<file path="config.mk">
export PLATFORM = ihp-sg13g2
export DESIGN_NAME = serial_subtractor_ctrl
export DESIGN_NICKNAME = d
export VERILOG_FILES = /design/src/rtl/serial_sub_pkg.sv /design/src/rtl/full_subtractor_cell.sv /design/src/rtl/halfsubtractor.sv /design/src/rtl/serial_subtractor_ctrl.sv
export SDC_FILE = /design/constraint.sdc
export NUM_CORES = 1
export LEC_CHECK = 0
export ABC_AREA = 1
export BUFFER_PORTS_ARGS = -buffer_cell sg13g2_buf_2
export CORE_UTILIZATION = 53
export CTS_CLUSTER_DIAMETER = 50
export CTS_CLUSTER_SIZE = 7
export DETAILED_ROUTE_END_ITERATION = 10
export PLACE_DENSITY_LB_ADDON = 0.08
export SYNTH_ARGS = -nofsm -noshare
export SYNTH_HDL_FRONTEND = slang
export SYNTH_SLANG_ARGS = --single-unit
</file>
<file path="constraint.sdc">
create_clock -name clk -period 0.9 [get_ports clk]
set_input_delay 0.045 -clock clk [delete_from_list [all_inputs] [get_ports clk]]
set_output_delay 0.045 -clock clk [all_outputs]
set_load 0.02 [all_outputs]
</file>
<file path="src/rtl/serial_sub_pkg.sv">
// Purpose : shared state encoding and sizing helper for the bit-serial subtractor.
// Latency : n/a (types and functions only).
// Backpr. : n/a.
package serial_sub_pkg;

    typedef enum logic [1:0] {
        ST_IDLE = 2'b00,
        ST_RUN  = 2'b01,
        ST_DONE = 2'b10
    } state_t;

    // Bit-counter width for a WIDTH-bit operation; counts 0..WIDTH-1.
    function automatic int cnt_width(input int width);
        return (width > 2) ? $clog2(width) : 1;
    endfunction

endpackage

</file>
<file path="src/rtl/full_subtractor_cell.sv">
// Purpose : 1-bit full subtractor, d = a - b - bin, built from two half subtractors.
// Latency : combinational.
// Backpr. : none.
// Ports   : a, b, bin in; d (difference), bout (borrow) out.
module full_subtractor_cell (
    input  logic a,
    input  logic b,
    input  logic bin,
    output logic d,
    output logic bout
);

    logic d0;
    logic b0;
    logic b1;

    halfsubtractor u_hs0 (
        .a    (a),
        .b    (b),
        .d    (d0),
        .bout (b0)
    );

    // Second stage subtracts the incoming borrow from the first-stage difference.
    halfsubtractor u_hs1 (
        .a    (d0),
        .b    (bin),
        .d    (d),
        .bout (b1)
    );

    assign bout = b0 | b1;

endmodule

</file>
<file path="src/rtl/halfsubtractor.sv">
// Purpose : 1-bit half subtractor, d = a - b with borrow out.
// Latency : combinational.
// Backpr. : none.
// Ports   : a, b in; d (difference), bout (borrow) out.
module halfsubtractor (
    input  logic a,
    input  logic b,
    output logic d,
    output logic bout
);

    assign d    = a ^ b;
    assign bout = ~a & b;

endmodule

</file>
<file path="src/rtl/serial_subtractor_ctrl.sv">
// Purpose : bit-serial unsigned A - B, LSB first, through one shared full-subtractor cell.
// Latency : accept edge, then WIDTH bit edges; res_valid rises the cycle after the last bit.
// Backpr. : start_ready only in IDLE; result held in DONE until res_ready, indefinitely.
// Ports   : clk, rst_n; start_valid/start_ready + a_in/b_in (operands);
//           res_valid/res_ready + diff_out/borrow_out (result); busy (RUN or DONE).
module serial_subtractor_ctrl
    import serial_sub_pkg::*;
#(
    parameter int WIDTH = 8
) (
    input  logic             clk,
    input  logic             rst_n,
    input  logic             start_valid,
    output logic             start_ready,
    input  logic [WIDTH-1:0] a_in,
    input  logic [WIDTH-1:0] b_in,
    output logic             res_valid,
    input  logic             res_ready,
    output logic [WIDTH-1:0] diff_out,
    output logic             borrow_out,
    output logic             busy
);

    localparam int CNT_W = cnt_width(WIDTH);

    state_t           state;
    state_t           state_nxt;
    logic [WIDTH-1:0] a_sr;
    logic [WIDTH-1:0] b_sr;
    logic [WIDTH-1:0] res_sr;
    logic             borrow_q;
    logic [CNT_W-1:0] cnt;
    logic             accept;
    logic             last_bit;
    logic             bit_d;
    logic             bit_bout;

    full_subtractor_cell u_cell (
        .a    (a_sr[0]),
        .b    (b_sr[0]),
        .bin  (borrow_q),
        .d    (bit_d),
        .bout (bit_bout)
    );

    assign accept   = start_valid && (state == ST_IDLE);
    assign last_bit = (cnt == CNT_W'(WIDTH - 1));

    always_ff @(posedge clk or negedge rst_n) begin
        if (!rst_n) begin
            state <= ST_IDLE;
        end else begin
            state <= state_nxt;
        end
    end

    always_comb begin
        state_nxt   = state;
        start_ready = 1'b0;
        res_valid   = 1'b0;
        busy        = 1'b0;
        case (state)
            ST_IDLE: begin
                start_ready = 1'b1;
                if (start_valid) begin
                    state_nxt = ST_RUN;
                end
            end
            ST_RUN: begin
                busy = 1'b1;
                if (last_bit) begin
                    state_nxt = ST_DONE;
                end
            end
            ST_DONE: begin
                busy      = 1'b1;
                res_valid = 1'b1;
                if (res_ready) begin
                    state_nxt = ST_IDLE;
                end
            end
            default: begin
                state_nxt = ST_IDLE;
            end
        endcase
    end

    // Result enters at the MSB and shifts right, so after WIDTH bits the
    // first-computed bit (LSB) has reached bit 0. Registers only move in RUN,
    // which keeps diff_out/borrow_out frozen while DONE waits on res_ready.
    always_ff @(posedge clk or negedge rst_n) begin
        if (!rst_n) begin
            a_sr     <= '0;
            b_sr     <= '0;
            res_sr   <= '0;
            borrow_q <= 1'b0;
            cnt      <= '0;
        end else if (accept) begin
            a_sr     <= a_in;
            b_sr     <= b_in;
            borrow_q <= 1'b0;
            cnt      <= '0;
        end else if (state == ST_RUN) begin
            a_sr     <= a_sr >> 1;
            b_sr     <= b_sr >> 1;
            res_sr   <= {bit_d, res_sr[WIDTH-1:1]};
            borrow_q <= bit_bout;
            if (!last_bit) begin
                cnt <= cnt + CNT_W'(1);
            end
        end
    end

    assign diff_out   = res_sr;
    assign borrow_out = borrow_q;

endmodule

</file>
<file path="ihp-sg13g2_excerpts/config.mk">
# Excerpt of ihp-sg13g2/config.mk
# The design's config.mk overrides what is set with ?=.
export DONT_USE_CELLS += \
sg13g2_lgcp_1 \
sg13g2_sighold \
sg13g2_slgcp_1 \
sg13g2_dfrbp_2
export IO_PLACER_V ?= Metal2
export IO_PLACER_H ?= Metal3
export CORE_MARGIN ?= 17.5
export PLACE_DENSITY ?= 0.65
export MIN_ROUTING_LAYER    ?= Metal2
export MAX_ROUTING_LAYER    ?= Metal5
</file>
<file path="ihp-sg13g2_excerpts/tech.lef">
# Excerpt of ihp-sg13g2/lef/sg13g2_tech.lef
LAYER Metal1
  TYPE ROUTING ;
  DIRECTION HORIZONTAL ;
  PITCH 0.42 ;
  WIDTH 0.16 ;
END Metal1
LAYER Metal2
  TYPE ROUTING ;
  DIRECTION VERTICAL ;
  PITCH 0.48 ;
  WIDTH 0.20 ;
END Metal2
LAYER Metal3
  TYPE ROUTING ;
  DIRECTION HORIZONTAL ;
  PITCH 0.42 ;
  WIDTH 0.20 ;
END Metal3
LAYER Metal4
  TYPE ROUTING ;
  DIRECTION VERTICAL ;
  PITCH 0.48 ;
  WIDTH 0.20 ;
END Metal4
LAYER Metal5
  TYPE ROUTING ;
  DIRECTION HORIZONTAL ;
  PITCH 0.42 ;
  WIDTH 0.20 ;
END Metal5
# Excerpt of ihp-sg13g2/lef/sg13g2_stdcell.lef
SITE CoreSite
  CLASS CORE ;
  SIZE 0.48 BY 3.78 ;
END CoreSite
</file>
<file path="ihp-sg13g2_excerpts/setRC.tcl">
# Excerpt of ihp-sg13g2/setRC.tcl
# kohm/um and pF/um, for estimates until the routed wires are extracted.
set_layer_rc -layer Metal2 -resistance 2.53519E-03 -capacitance 1.69121E-04
set_layer_rc -layer Metal3 -resistance 1.54329E-03 -capacitance 1.82832E-04
set_layer_rc -layer Metal4 -resistance 6.31424E-04 -capacitance 1.66454E-04
set_layer_rc -layer Metal5 -resistance 6.84051E-04 -capacitance 8.57431E-05
set_wire_rc -signal -resistance 2.07259E-03 -capacitance 1.73072E-04
set_wire_rc -clock -resistance 2.48603E-03 -capacitance 1.44812E-04
</file>
<file path="ihp-sg13g2_excerpts/cells.lib">
/* Parts of the Liberty data used for synthesis and timing (excerpt, values as in the source).
   Cells: for some kinds of gate, the type with the most instances after synthesis of the first run.
   Some cells of the worst setup path after synthesis of the first run are included. Delay tables
   are given for some arcs of that path, cut to the rows and columns near its slews and loads. Where
   several tables fit an arc's edges, the slowest sets its delay; tables that set no delay on this
   path are left out. The other tables are samples, cut to their first index points. Everything else
   is left out. */
/* ihp-sg13g2/lib/sg13g2_stdcell_typ_1p20V_25C.lib */
library (sg13g2_stdcell_typ_1p20V_25C) {
  delay_model : table_lookup;
  capacitive_load_unit (1,pf);
  leakage_power_unit : "1pW";
  time_unit : "1ns";
  voltage_unit : "1V";
  nom_temperature : 25;
  nom_voltage : 1.2;
  operating_conditions (sg13g2_stdcell_typ_1p20V_25C) {
    process : 1;
    temperature : 25;
    voltage : 1.2;
  }
  lu_table_template (TIMING_DELAY_7x7ds1) {
    variable_1 : input_net_transition;
    variable_2 : total_output_net_capacitance;
  }
  power_lut_template (passive_POWER_7x1ds1) {
    variable_1 : input_transition_time;
  }
  cell (sg13g2_buf_4) {
    area : 14.5152;
    pin (X) {
      direction : "output";
      function : "A";
      timing () {
        related_pin : "A";
        timing_sense : positive_unate;
        timing_type : combinational;
        cell_rise (TIMING_DELAY_7x7ds1) {
          index_1 ("0.0966, 0.174");
          index_2 ("0.001, 0.0936, 0.156");
          values ( \
            "0.112562, 0.189354, 0.233147", \
            "0.142069, 0.221334, 0.264958" \
          );
        }
      }
    }
    pin (A) {
      direction : "input";
      capacitance : 0.00370215;
      rise_capacitance : 0.0038592;
      fall_capacitance : 0.00354511;
    }
  }
  cell (sg13g2_dfrbpq_1) {
    area : 48.9888;
    cell_leakage_power : 510.516;
    pin (Q) {
      direction : "output";
      function : "IQ";
      timing () {
        related_pin : "CLK";
        timing_sense : non_unate;
        timing_type : rising_edge;
        cell_rise (TIMING_DELAY_7x7ds1) {
          index_1 ("0.0186, 0.0966");
          index_2 ("0.001, 0.0234, 0.039");
          values ( \
            "0.156312, 0.221556, 0.264872", \
            "0.193883, 0.259702, 0.303134" \
          );
        }
      }
    }
    pin (CLK) {
      direction : "input";
      capacitance : 0.00276968;
      rise_capacitance : 0.00296935;
      fall_capacitance : 0.00253673;
      internal_power () {
        rise_power (passive_POWER_7x1ds1) {
          index_1 ("0.0186, 0.0966, 0.174");
          values ( \
            "0.0110468, 0.0106605, 0.0106869" \
          );
        }
      }
    }
    pin (D) {
      direction : "input";
      capacitance : 0.00141962;
      rise_capacitance : 0.00140953;
      fall_capacitance : 0.00142972;
    }
    pin (RESET_B) {
      direction : "input";
      capacitance : 0.00508666;
      rise_capacitance : 0.00509659;
      fall_capacitance : 0.00507838;
    }
    ff (IQ,IQN) {
      clear : "RESET_B'";
      clocked_on : "CLK";
      next_state : "D";
    }
  }
  cell (sg13g2_inv_1) {
    area : 5.4432;
    cell_leakage_power : 63.0032;
    pin (Y) {
      direction : "output";
      function : "!(A)";
      timing () {
        related_pin : "A";
        timing_sense : negative_unate;
        timing_type : combinational;
        cell_fall (TIMING_DELAY_7x7ds1) {
          index_1 ("0.0186, 0.0966, 0.174");
          index_2 ("0.001, 0.0234");
          values ( \
            "0.0198838, 0.0721482", \
            "0.0396842, 0.11785", \
            "0.0504068, 0.151895" \
          );
        }
      }
    }
    pin (A) {
      direction : "input";
      capacitance : 0.00286745;
      rise_capacitance : 0.0029192;
      fall_capacitance : 0.00281571;
    }
  }
  cell (sg13g2_nand2_1) {
    area : 7.2576;
    cell_leakage_power : 81.2456;
    pin (Y) {
      direction : "output";
      function : "!(A*B)";
      timing () {
        related_pin : "A";
        timing_sense : negative_unate;
        timing_type : combinational;
        cell_fall (TIMING_DELAY_7x7ds1) {
          index_1 ("0.0186, 0.0966, 0.174");
          index_2 ("0.001, 0.0234, 0.039");
          values ( \
            "0.0301493, 0.124142, 0.187883", \
            "0.0529312, 0.165599, 0.230177", \
            "0.0657727, 0.201198, 0.27019" \
          );
        }
      }
    }
    pin (A) {
      direction : "input";
      capacitance : 0.00288593;
      rise_capacitance : 0.00292764;
      fall_capacitance : 0.00284422;
    }
    pin (B) {
      direction : "input";
      capacitance : 0.00297812;
      rise_capacitance : 0.00309603;
      fall_capacitance : 0.0028602;
    }
  }
  cell (sg13g2_nor2_2) {
    area : 10.8864;
    pin (Y) {
      direction : "output";
      function : "!(A+B)";
      timing () {
        related_pin : "A";
        timing_sense : negative_unate;
        timing_type : combinational;
        cell_rise (TIMING_DELAY_7x7ds1) {
          index_1 ("0.0186, 0.0966, 0.174");
          index_2 ("0.001, 0.0234, 0.039");
          values ( \
            "0.0393946, 0.106203, 0.15156", \
            "0.0627281, 0.136898, 0.183051", \
            "0.0745904, 0.16073, 0.209575" \
          );
        }
      }
    }
    pin (A) {
      direction : "input";
      capacitance : 0.00580332;
      rise_capacitance : 0.0057576;
      fall_capacitance : 0.00584904;
    }
    pin (B) {
      direction : "input";
      capacitance : 0.00560432;
      rise_capacitance : 0.00575112;
      fall_capacitance : 0.00545751;
    }
  }
  cell (sg13g2_o21ai_1) {
    area : 9.072;
    pin (Y) {
      direction : "output";
      function : "!((A1+A2)*B1)";
      timing () {
        related_pin : "B1";
        timing_sense : negative_unate;
        timing_type : combinational;
        when : "(!A1 * A2)";
        cell_rise (TIMING_DELAY_7x7ds1) {
          index_1 ("0.0186, 0.0966");
          index_2 ("0.001, 0.0234");
          values ( \
            "0.0262113, 0.103863", \
            "0.049992, 0.147256" \
          );
        }
      }
    }
    pin (A1) {
      direction : "input";
      capacitance : 0.00337155;
      rise_capacitance : 0.00346418;
      fall_capacitance : 0.00327892;
    }
    pin (A2) {
      direction : "input";
      capacitance : 0.0033406;
      rise_capacitance : 0.00352754;
      fall_capacitance : 0.00315366;
    }
    pin (B1) {
      direction : "input";
      capacitance : 0.00320963;
      rise_capacitance : 0.00329962;
      fall_capacitance : 0.00311964;
    }
  }
}
</file>
# Word-level counts from Yosys, hierarchy flattened
# Cells that the tools add are included.
# op_classes
mux,16
n_eq_ne,7
addsub,1
bitwise_logic,8
n_reduce_logical,7
# op_table
operator,n
2-to-1 mux 8 bit,4
2-to-1 mux 3 bit,3
"inequality test 2 bit, second input constant",4
2-to-1 mux 2 bit,3
one-hot mux 2 bit (3 select lines),1
2-to-1 mux 1 bit,5
AND reduction 2 bit,2
"adder 3 x 1 -> 3 bit, second input constant",1
"equality test 3 bit, second input constant",1
inverter 1 bit,3
AND reduction 3 bit,1
AND 1 bit,2
"equality test 2 x 1 -> 1 bit, second input constant",1
"equality test 2 bit, second input constant",1
logical NOT 2 bit,1
nonzero test 2 bit,1
OR reduction 2 bit,1
bitwise XOR 1 bit,2
logical AND 1 bit,1
OR 1 bit,1
# word_totals
in_bits,20
regBits,30

# Depth between registers and ports, before layout
# Gate-level depths: netlist of the first run.
# depth
ltp_word,6
mapped_depth,7

# By module
# Synthesis of the first run repeated with hierarchy kept, for this count alone.
# unflattened
cells_unflattened,146
area_unflattened_um2,2478.4
# modules_own_cells
module,area_per_inst_um2,n_inst,seq_area_each_um2,cells_each
serial_subtractor_ctrl,2405.8,1,1469.7,139
halfsubtractor,23.6,2,0.0,2
full_subtractor_cell,25.4,1,0.0,3

# Least setup slack after synthesis of the first run
# Ideal clock, no wire load.
# synth_path
path_kind,register to register
from,register state[1]
to,register a_sr[7]
slack_ns,0.069
period_less_slack_ns,0.831
setup_ns,0.130
n_path_buf,1
arrival_time_ns,0.702
path_stages_with_launch,8
cell_sequence,dfrbpq_1 inv_1 nand2_2 inv_1 nor2_2 buf_4 nand2_1 o21ai_1
# synth_via
elab_chain_len,3
elab_cells_between_ends,5
cone_classes,eq/ne: 1; mux: 1; reduce/logical: 3
# synth_lines
item,line,source
from (decl),serial_subtractor_ctrl.sv:26,state_t state;
from (signal assigned),serial_subtractor_ctrl.sv:53,state <= state_nxt;
logical NOT 2 bit,serial_subtractor_ctrl.sv:46,assign accept = start_valid && (state == ST_IDLE);
logical AND 1 bit,serial_subtractor_ctrl.sv:46,
2-to-1 mux 8 bit / nonzero test 2 bit (equally long branches),-,
to (signal assigned),serial_subtractor_ctrl.sv:99,a_sr <= a_in;
to (signal assigned),serial_subtractor_ctrl.sv:104,a_sr <= a_sr >> 1;
to (decl),serial_subtractor_ctrl.sv:28,logic [WIDTH-1:0] a_sr;
# Several ways; a longest one is shown, not always the timed one.
# A chain may end at the register's enable or synchronous reset.

# Final worst setup path of the first run
# layout_path
from,register state[1]
to,output busy
# layout_via
elab_chain_len,3
elab_cells_between_ends,4
cone_classes,eq/ne: 2; mux: 1; reduce/logical: 1
# layout_lines
item,line,source
equality test 2 x 1 -> 1 bit / equality test 2 bit (equally long branches),serial_subtractor_ctrl.sv:62,case (state)
OR reduction 2 bit (no line) *,-,
2-to-1 mux 1 bit *,serial_subtractor_ctrl.sv:62,
to (decl),serial_subtractor_ctrl.sv:21,output logic busy
# Mark *: on every way between the ends. The rest lies on a longest branch, timed or not.

# Use of the excerpt's cells after synthesis of the first run
# synth_cell_usage
cell,n,total_area_um2
nand2_1,60,435.5
dfrbpq_1,30,1469.7
inv_1,14,76.2
o21ai_1,8,72.6
buf_4,1,14.5
nor2_2,1,10.9
types not in the excerpt (12),39,384.5
all cells,153,2463.8

# Worst setup path after synthesis of the first run, arc by arc
# Ideal clock, no wire load.
# synth_launch
path_kind,register to register
launch_clock_arrival_ns,0.0000
# synth_path_arcs
cell,pins,edge_in_out,in_slew_ns,fanout,load_pF,cell_delay_ns,out_arrival_ns
dfrbpq_1,CLK to Q,rise to rise,0.0000,3,0.0117,0.1783,0.1783
inv_1,A to Y,rise to fall,0.0581,2,0.0083,0.0513,0.2297
nand2_2,A to Y,fall to rise,0.0389,9,0.0281,0.0682,0.2978
inv_1,A to Y,rise to fall,0.0760,2,0.0084,0.0581,0.3559
nor2_2,A to Y,fall to rise,0.0424,8,0.0244,0.1184,0.4743
buf_4,A to X,rise to rise,0.1208,10,0.0293,0.1455,0.6198
nand2_1,A to Y,rise to fall,0.0497,1,0.0031,0.0488,0.6686
o21ai_1,B1 to Y,fall to rise,0.0362,1,0.0014,0.0331,0.7017
# synth_path_end
arrival_time_ns,0.7017
t_required_ns,0.7704
slack_ns,0.0686

==> out/results.ini, run 1 <==
[global_routing]
metal2_usage_pct=18.5
globalRouteTotalUtil_pct=6.54
largest_net_degree_at_the_start_of_global_routing=9
vias_in_the_first_global_route=1174
gr-usage-metal3_pct=9.00
top_usage_layer=Metal2
grt_pass1_wl_mm=7.34
antenna_found_initial=0
grt_use_metal4_pct=0
overflow=0

[status]
outcome=complete, no violations

[placed_design]
place_area_um2=2810
post-dp-hpwl_mm=3.44
post-place-cells=194
finalWeightedCongestion=0.492
port-buffer-count=31

[sta]
timing_max_transition_violations_final=0
max-slew-margin-rel_pct=91.0
timing.fmax_ghz=1.17
layout_worst_path_cycle_share_pct=95.0
unrepaired_setup_endpoints_after_global_routing=true
totalNegativeSetupSlack_ns=0
finalSetupViolations=0
fin_worst_skew_ns=0.00333
min_period_ns=0.855
worstMarginPinSlew_ns=0.225
fanout_violations=0
hold_viol_final=0

[floorplan]
floorplan.initialDensity_pct=56.7
nWellTaps=0
dieArea_um2=10600
die_h_um=103
design.portCount=32
floorplan.rows=17
die_w_um=103
core_area_um2=4350

[drt]
drtAntennaViolNets=0
vias=1192
detailed_routing_iteration_count_for_the_pre_antenna_repair_pass=4
post-route-drc-count=0
detailedRoute.firstIterationViolations=105
detail_route.wl_per_cell_um=20.6
postRouteWirelength_mm=4.58
via_per_instance_ratio=5.37

[clock_network]
tritoncts_num_sinks=30
cts_root_buf=buf_2
ctsHtreeMaxLevel=3
clkLatencyLatePin_ns=0.24
cts_made_buffers=9
cts_tree=done
clkTransAtPathRegs_ns=0.05
max-clock-path-buffers=2

[finish]
multi_input_area_um2=862
fraction_of_layout_instances_using_a_drive_strength_above_1_pct=23.9
syn2layout_area_growth_pct=30.0
layoutNonFillerInstCount=222
antenna-diode-count=0
final_cell_area_um2=3200
num-fill-cells=208
seq_area_um2=1470
layout.nets=242

[power_and_ir_drop]
total_leakage_power_uw=0.0915
power_density_nw_per_um2=1640
max-vdd-ir-drop_uv=16600

[setup_path]
setup.worst_path.start_class=flop
crit_required_ns=0.85
cp.arrival_ns=0.81
worst_setup_path_end_kind=primary output
crit_fanout=6
timing.setup.critical_path_class=reg -> out
crit_path_start=state[1]
timing.rr.start=state[1]

[logic_synthesis]
post-synth-top-area-fraction_pct=59.6
syn_avg_cell_area_um2=16.1
synthesis.nets=173
synthesis_warnings=1
synthesis.area_um2=2460
yosys.cell_types.count=18
postSynthRegisterBits=30
synth_top_cell_by_area=dfrbpq_1
synth-seq-area-share_pct=59.6
synth_cells=153
post_synth_main_area_contributors=dfrbpq_1, nand2_1, nand3_1

[worst_hold_path]
min_delay_worst_type=in -> reg
worstHoldStart=b_in[3]

[run]
max_cap_viol_count=0

worst paths after layout:
kind / slack, ns / cells past startpoint / end
worst max register to register: 0.05 / 6 / a_sr[3]
worst min-delay path: 0.01 / 3 / b_sr[3]
worst max-delay path: 0.04 / 6 / busy
worst min register to register: 0.30 / 2 / a_sr[7]
min in group asynchronous: 0.04 / 1 / cnt[1]
max in group asynchronous: 0.57 / 2 / diff_out[1]
registers in the layout, indices dropped and copies added (netlist names):
register,cells
diff_out,8
cnt,3
b_sr,8
state,2
borrow_out,1
a_sr,8
cell families after synthesis:
kind of cell           count (synthesis)  share of synthesized area [%]
XOR/XNOR                               1                          0.589
buffers and inverters                 19                           5.60
flip-flops                            30                           59.6
multiplexers                           1                          0.736
AO/OA/AOI/OAI                         17                           6.48
AND/OR/NAND/NOR                       85                           27.0
layout by cell type (no fill, tap or decap):
cell type and n:
nand2_1 60, buf_2 41, dfrbpq_1 28, inv_1 15
nand3_1 15, dlygate4sd3_1 13, buf_1 13, o21ai_1 8
nor2_1 5, a21oi_1 5, a22oi_1 3, buf_8 3
nand2b_1 2, buf_4 2, dfrbpq_2 2, inv_2 1
nand2_2 1, nor3_2 1, nor2_2 1, mux2_1 1
a21oi_2 1, xor2_1 1
Yosys cell counts, drive strengths merged:
| cell type | number |
|---|---|
| dfrbpq | 30 |
| nand3 | 15 |
| mux2 | 1 |
| nand2 | 61 |
| a22oi | 3 |
| inv | 14 |
| nor2 | 6 |
| o21ai | 8 |
| buf | 5 |
| a21oi | 6 |
| nor3 | 1 |
| nand2b | 2 |
| xor2 | 1 |
worst max-delay path, cell delays in order (launching register included):
cell	delay, ns
dfrbpq_2	0.20
inv_2	0.03
nand2_2	0.06
buf_8	0.08
buf_8	0.07
nand2b_1	0.04
buf_2	0.10
metrics by stage:
step	power (µW)	setup WS, ns	util (%)	hold slack (ns)
after global routing	5580	-0.0259	73.6	0.000782
after global placement	4470	0.0882	64.7	0.222
after floorplan	4000	0.0686	-	0.142
after detailed placement	4560	0.0420	64.7	0.225
final	5240	0.0448	73.6	0.0149
after CTS	5180	0.00224	70.0	0.000334
metal layers:
layer / wire (µm) / part of all wire (%)
Metal2: 2730 / 60
Metal5: 0 / 0
Metal4: 58 / 1.3
Metal3: 1790 / 39
area by class of cell:
type | count | area share [%]
repair buffers | 63 | 21.8
inverters | 14 | 2.44
flip-flops and latches | 30 | 46.0
clock buffers | 9 | 2.55
multi-input cells | 104 | 26.9
clock inverters | 2 | 0.340
where the power goes:
part | total, µW | internal, µW | switching (µW)
Combinational | 1770 | 791 | 976
Sequential | 2970 | 2720 | 253
Clock | 504 | 202 | 302
Total | 5240 | 3710 | 1530
timing repair:
item,4_1_cts,5_1_grt
setup buffers,1,3
gates cloned,0,0
pin swaps,0,1
hold buffers,6,7
endpoints found under the hold margin,6,7
setup endpoints to repair,1,17
resized for setup,6,6
Power figures use the tool's default switching activity.
==> inputs of run 2 (changes only) <==
Settings changed: CORE_UTILIZATION 53 to 55, CTS_BUF_LIST from default to sg13g2_buf_8.
==> run 2 against run 1 <==
Net effect:
- global-route usage decreased by 0.67 points
- register-to-register slack about the same
- non-clock buffer count decreased by 17
- sequential power about the same
- first-iteration DRC count decreased by 54%
- die area decreased by 2.4%
- highest routed layer unchanged
==> out/results.ini, run 2 (same netlist as run 1, synthesis figures left out) <==
[power_and_ir_drop]
power_density_nw_per_um2=1860
total_power_uw=5680
total_leakage_power_uw=0.0960
max-vdd-ir-drop_uv=18900

[floorplan]
floorplan.rows=17
design.portCount=32
die_w_um=102
core_area_um2=4260
die_h_um=102
nWellTaps=0
floorplan.initialDensity_pct=57.9
dieArea_um2=10400

[drt]
detailedRoute.firstIterationViolations=48
drtAntennaViolNets=0
via_per_instance_ratio=5.44
detailed_routing_iteration_count_for_the_pre_antenna_repair_pass=4
post-route-drc-count=0
vias=1116
postRouteWirelength_mm=4.22
detail_route.wl_per_cell_um=20.6

[setup_path]
critical_path.slowest_cell=dfrbpq_1
timing.setup.critical_path_class=reg -> reg
setup.worst_path.start_class=flop
cp.arrival_ns=0.90
worst_setup_path_end_kind=flop
crit_required_ns=0.94
crit_fanout=8
crit_path_cell_trace=inv_1 > nand2_2 > inv_2 > buf_1 > nand2_1 > nand3_1
critical_path.n_buffers_inverters=3
crit_path_max_incr_delay_ns=0.19
timing.critical_path.max_delay_family=buffers and inverters

[worst_hold_path]
min_delay_worst_type=in -> reg

[sta]
layout_worst_path_cycle_share_pct=95.1
hold_viol_final=0
max-slew-margin-rel_pct=90.6
timing_max_transition_violations_final=0
fin_worst_skew_ns=0.00153
totalNegativeSetupSlack_ns=0
worstMarginPinSlew_ns=0.235
min_period_ns=0.856
timing.fmax_ghz=1.17
fanout_violations=0
fin_hold_ws_ns=0.0609
finalSetupViolations=0
layout_setup_ws_ns=0.0444

[clock_network]
clkLatencyLatePin_ns=0.17
cts_tree=done
clkTransAtPathRegs_ns=0.02
hold_buffers=0
ctsHtreeMaxLevel=3
cts_made_buffers=9
tritoncts_num_sinks=30
cts_root_buf=buf_8
max-clock-path-buffers=2

[finish]
layout.nets=225
most-common-layout-cells=nand2_1, buf_2, dfrbpq_1
mostFrequentLayoutCell=nand2_1
fraction_of_layout_instances_using_a_drive_strength_above_1_pct=23.4
antenna-diode-count=0
syn2layout_area_growth_pct=23.6
final_cell_area_um2=3040

[global_routing]
vias_in_the_first_global_route=1070
overflow=0
largest_net_degree_at_the_start_of_global_routing=9
globalRouteTotalUtil_pct=5.88
grt_pass1_wl_mm=6.54
antenna_found_initial=0

[placed_design]
dpl_worst_slack_ns=0.0482
post-dp-hpwl_mm=3.08
place_area_um2=2790
port-buffer-count=31
finalWeightedCongestion=0.484

[status]
outcome=complete, no violations

[run]
max_cap_viol_count=0

-- run 2: cell types whose count changed in the layout (fill, tap and decap cells not counted) --
cell | before | now
buf_1 | 13 | 11
buf_8 | 3 | 10
dfrbpq_2 | 2 | 0
dlygate4sd3_1 | 13 | 0
a21oi_1 | 5 | 6
a21oi_2 | 1 | 0
dfrbpq_1 | 28 | 30
buf_2 | 41 | 33
buf_4 | 2 | 1
-- run 2: final timing paths --
kind,startpoint,endpoint,slack (ns),cells past startpoint
max in group asynchronous,rst_n,b_sr[7],0.48,2
worst max register to register,state[1],b_sr[2],0.04,6
min in group asynchronous,rst_n,state[0],0.11,1
worst min-delay path,b_in[7],b_sr[7],0.06,3
worst min register to register,a_sr[7],a_sr[7],0.30,2
worst max-delay path,state[1],b_sr[2],0.04,6
-- run 2: per-stage QoR --
stage,util [%],std cells
2_1_floorplan,-,153
3_5_place_dp,65.5,192
6_report,71.5,205
4_1_cts,70.7,203
5_1_grt,71.5,205
3_3_place_gp,65.5,192
-- run 2: layer usage --
layer   global-route usage [%]  vias up  wire length (µm)
Metal1                       -      614                 -
Metal2                    16.0      480              2430
Metal3                    8.56       22              1720
Metal4                       0        0                67
Metal5                       0        -                 0
-- run 2: area by class of cell --
class                   instances  area (µm²)
fillers                       203        1210
repair buffers                 46         417
multi-input cells             104         856
clock buffers                   9         212
inverters                      14        78.0
clock inverters                 2        10.9
flip-flops and latches         30        1470
-- run 2: power by group --
group | switching [µW] | total (µW) | internal [µW]
clock network | 382 | 1120 | 738
logic | 924 | 1590 | 666
registers | 245 | 2970 | 2720
-- run 2: timing repair --
action                                  in CTS  in global routing
gates resized for setup                      0                  4
setup buffers                                0                  2
endpoints found under the setup margin       0                 19
-- run 2: worst min-delay path, stage by stage --
cell and delay [ns]:
buf_2 0.06, inv_1 0.03, o21ai_1 0.06
==> inputs of run 3 (changes only) <==
Settings changed: ABC_AREA 1 to 0.
==> run 3 against run 2 <==
Net effect:
- clock power about the same
- non-clock buffer count rose by 6
- clock skew grew 0.00078 ns
- critical path type is now reg -> out
- critical endpoint is now res_valid
- largest power group unchanged
==> out/results.ini, run 3 <==
[status]
outcome=complete, no violations

[sta]
timing.fmax_ghz=1.19
layout_worst_path_cycle_share_pct=93.1
finalSetupViolations=0
hold_viol_final=0
max-slew-margin-rel_pct=91.3
totalNegativeSetupSlack_ns=0
fanout_violations=0
timing_max_transition_violations_final=0
fin_worst_skew_ns=0.00231
worstMarginPinSlew_ns=0.219
min_period_ns=0.838
unrepaired_setup_endpoints_after_global_routing=false

[logic_synthesis]
synthesis.nets=150
synthesis_warnings=1
post-synth-top-count-cell=dfrbpq_1
main_combinational_cell_family_by_area_after_synthesis=compound AO/OA/AOI/OAI gates
synth_compound_gate_area_share_pct=19.6
simple_gate_portion_of_the_synthesized_area_pct=9.69
synth.area.mux_share_pct=5.10
synthTopCellsByCount=dfrbpq_1, a22oi_1, o21ai_1, nand2_1, mux2_1
synth-seq-area-share_pct=59.0
post_synth_main_area_contributors=dfrbpq_1, a22oi_1, o21ai_1
yosys_most_used_dff=dfrbpq_1
xor_xnor_share_of_the_synthesized_area_pct=1.17
post-synth-top-area-fraction_pct=59.0
syn_avg_cell_area_um2=19.2
synthesis.area_um2=2490
postSynthRegisterBits=30
synth_cells=130
yosys.cell_types.count=25
synth_top_cell_by_area=dfrbpq_1

[floorplan]
die_h_um=102
floorplan.initialDensity_pct=58.1
die_w_um=102
floorplan.rows=17
core_area_um2=4290
dieArea_um2=10500
design.portCount=32
nWellTaps=0

[power_and_ir_drop]
power_switching_uw=1630
power_switching_share_pct=28.0
max-vdd-ir-drop_uv=9140
intPower_uw=4190
combinational_share_of_power_pct=29.8
clockPowerShare_pct=19.4
seq_power_share_pct=50.9
power_density_nw_per_um2=1900
total_leakage_power_uw=0.0947

[finish]
mostFrequentLayoutCell=buf_2
most-common-layout-cells=buf_2, dfrbpq_1, a22oi_1
syn2layout_area_growth_pct=23.2
layoutNonFillerInstCount=186
antenna-diode-count=0
fraction_of_layout_instances_using_a_drive_strength_above_1_pct=27.4
layout.nets=206

[clock_network]
clkLatencyLatePin_ns=0.17
tritoncts_num_sinks=30
clkTransAtPathRegs_ns=0.02
max-clock-path-buffers=2
cts_tree=done
post-cts-setup-buffer-count=0
ctsHtreeMaxLevel=3
cts_root_buf=buf_8
cts_made_buffers=9

[setup_path]
crit_required_ns=0.85
setup.worst_path.start_class=flop
timing.setup.critical_path_class=reg -> out
worst_setup_path_end_kind=primary output
crit_fanout=6
cp.arrival_ns=0.79

[placed_design]
port-buffer-count=31
post-place-cells=175
post-dp-hpwl_mm=3.57
finalWeightedCongestion=0.477

[run]
max_cap_viol_count=0

[drt]
detailedRoute.firstIterationViolations=48
detail_route.wl_per_cell_um=25.5
metal2_length_mm=2.81
drtAntennaViolNets=0
post-route-drc-count=0
vias=1148
detailed_routing_iteration_count_for_the_pre_antenna_repair_pass=4
postRouteWirelength_mm=4.75
via_per_instance_ratio=6.17
routed.top_layer=Metal4
routed-wl-metal4_um=31
dr_wl_metal3_mm=1.91

[global_routing]
globalRouteTotalUtil_pct=6.97
vias_in_the_first_global_route=1175
antenna_found_initial=0
largest_net_degree_at_the_start_of_global_routing=9
grt_pass1_wl_mm=7.67
overflow=0

[worst_hold_path]
min_delay_worst_type=in -> reg

run 3: per-layer routing:
layer,vias to the layer above,track usage [%]
Metal1,610,-
Metal2,528,19.6
Metal3,10,9.70
Metal4,0,0
Metal5,-,0
run 3: path summary, 6_finish.rpt:
| path | slack, ns | from | cells after the start | to |
|---|---|---|---|---|
| max | 0.06 | state[1] | 4 | res_valid |
| min | 0.09 | a_in[2] | 3 | a_sr[2] |
| max reg2reg | 0.11 | state[1] | 3 | a_sr[1] |
| min reg2reg | 0.28 | a_sr[2] | 2 | a_sr[2] |
| max in group asynchronous | 0.51 | rst_n | 2 | diff_out[6] |
| min in group asynchronous | 0.11 | rst_n | 1 | b_sr[6] |
run 3: stage by stage:
stage | area [µm²] | worst slack [ns] | hold slack [ns] | util, % | total power, µW
6_report | 3070 | 0.0624 | 0.0877 | 71.6 | 5820
5_1_grt | 3070 | 0.00331 | 0.0894 | 71.6 | 6150
4_1_cts | 3050 | 0.0198 | 0.0819 | 71.2 | 5800
3_5_place_dp | 2830 | 0.0829 | 0.258 | 66.0 | 4660
3_3_place_gp | 2830 | 0.102 | 0.253 | 66.0 | 4590
2_1_floorplan | 2490 | 0.133 | 0.142 | - | 4150
run 3: kinds of logic after synthesis:
family / after synthesis
XOR/XNOR: 2
multiplexers: 7
AO/OA/AOI/OAI: 49
flip-flops: 30
AND/OR/NAND/NOR: 29
buffers and inverters: 13
run 3: power groups by stage:
stage	Combinational, µW	Sequential, µW	Clock, µW
2_1_floorplan	1180	2980	0
3_3_place_gp	1640	2940	0
3_5_place_dp	1690	2970	0
4_1_cts	1700	2960	1140
5_1_grt	1930	3010	1200
6_report	1730	2960	1130
run 3: final cells by class:
cell class / count / area [µm²]
clock buffers: 9 / 212
multi-input cells: 87 / 891
fillers: 212 / 1220
repair buffers: 52 / 448
clock inverters: 2 / 10.9
flip-flops and latches: 30 / 1470
inverters: 6 / 34.5
run 3: what timing repair did:
action                                  CTS  global route
endpoints found under the setup margin    1             6
gates resized for setup                   1             5
hold buffers                              0             0
run 3: worst max-delay path, stage by stage (launching register included):
cell and delay, ns:
dfrbpq_1 0.23, buf_1 0.14, nand2b_1 0.11, inv_1 0.05, buf_2 0.10
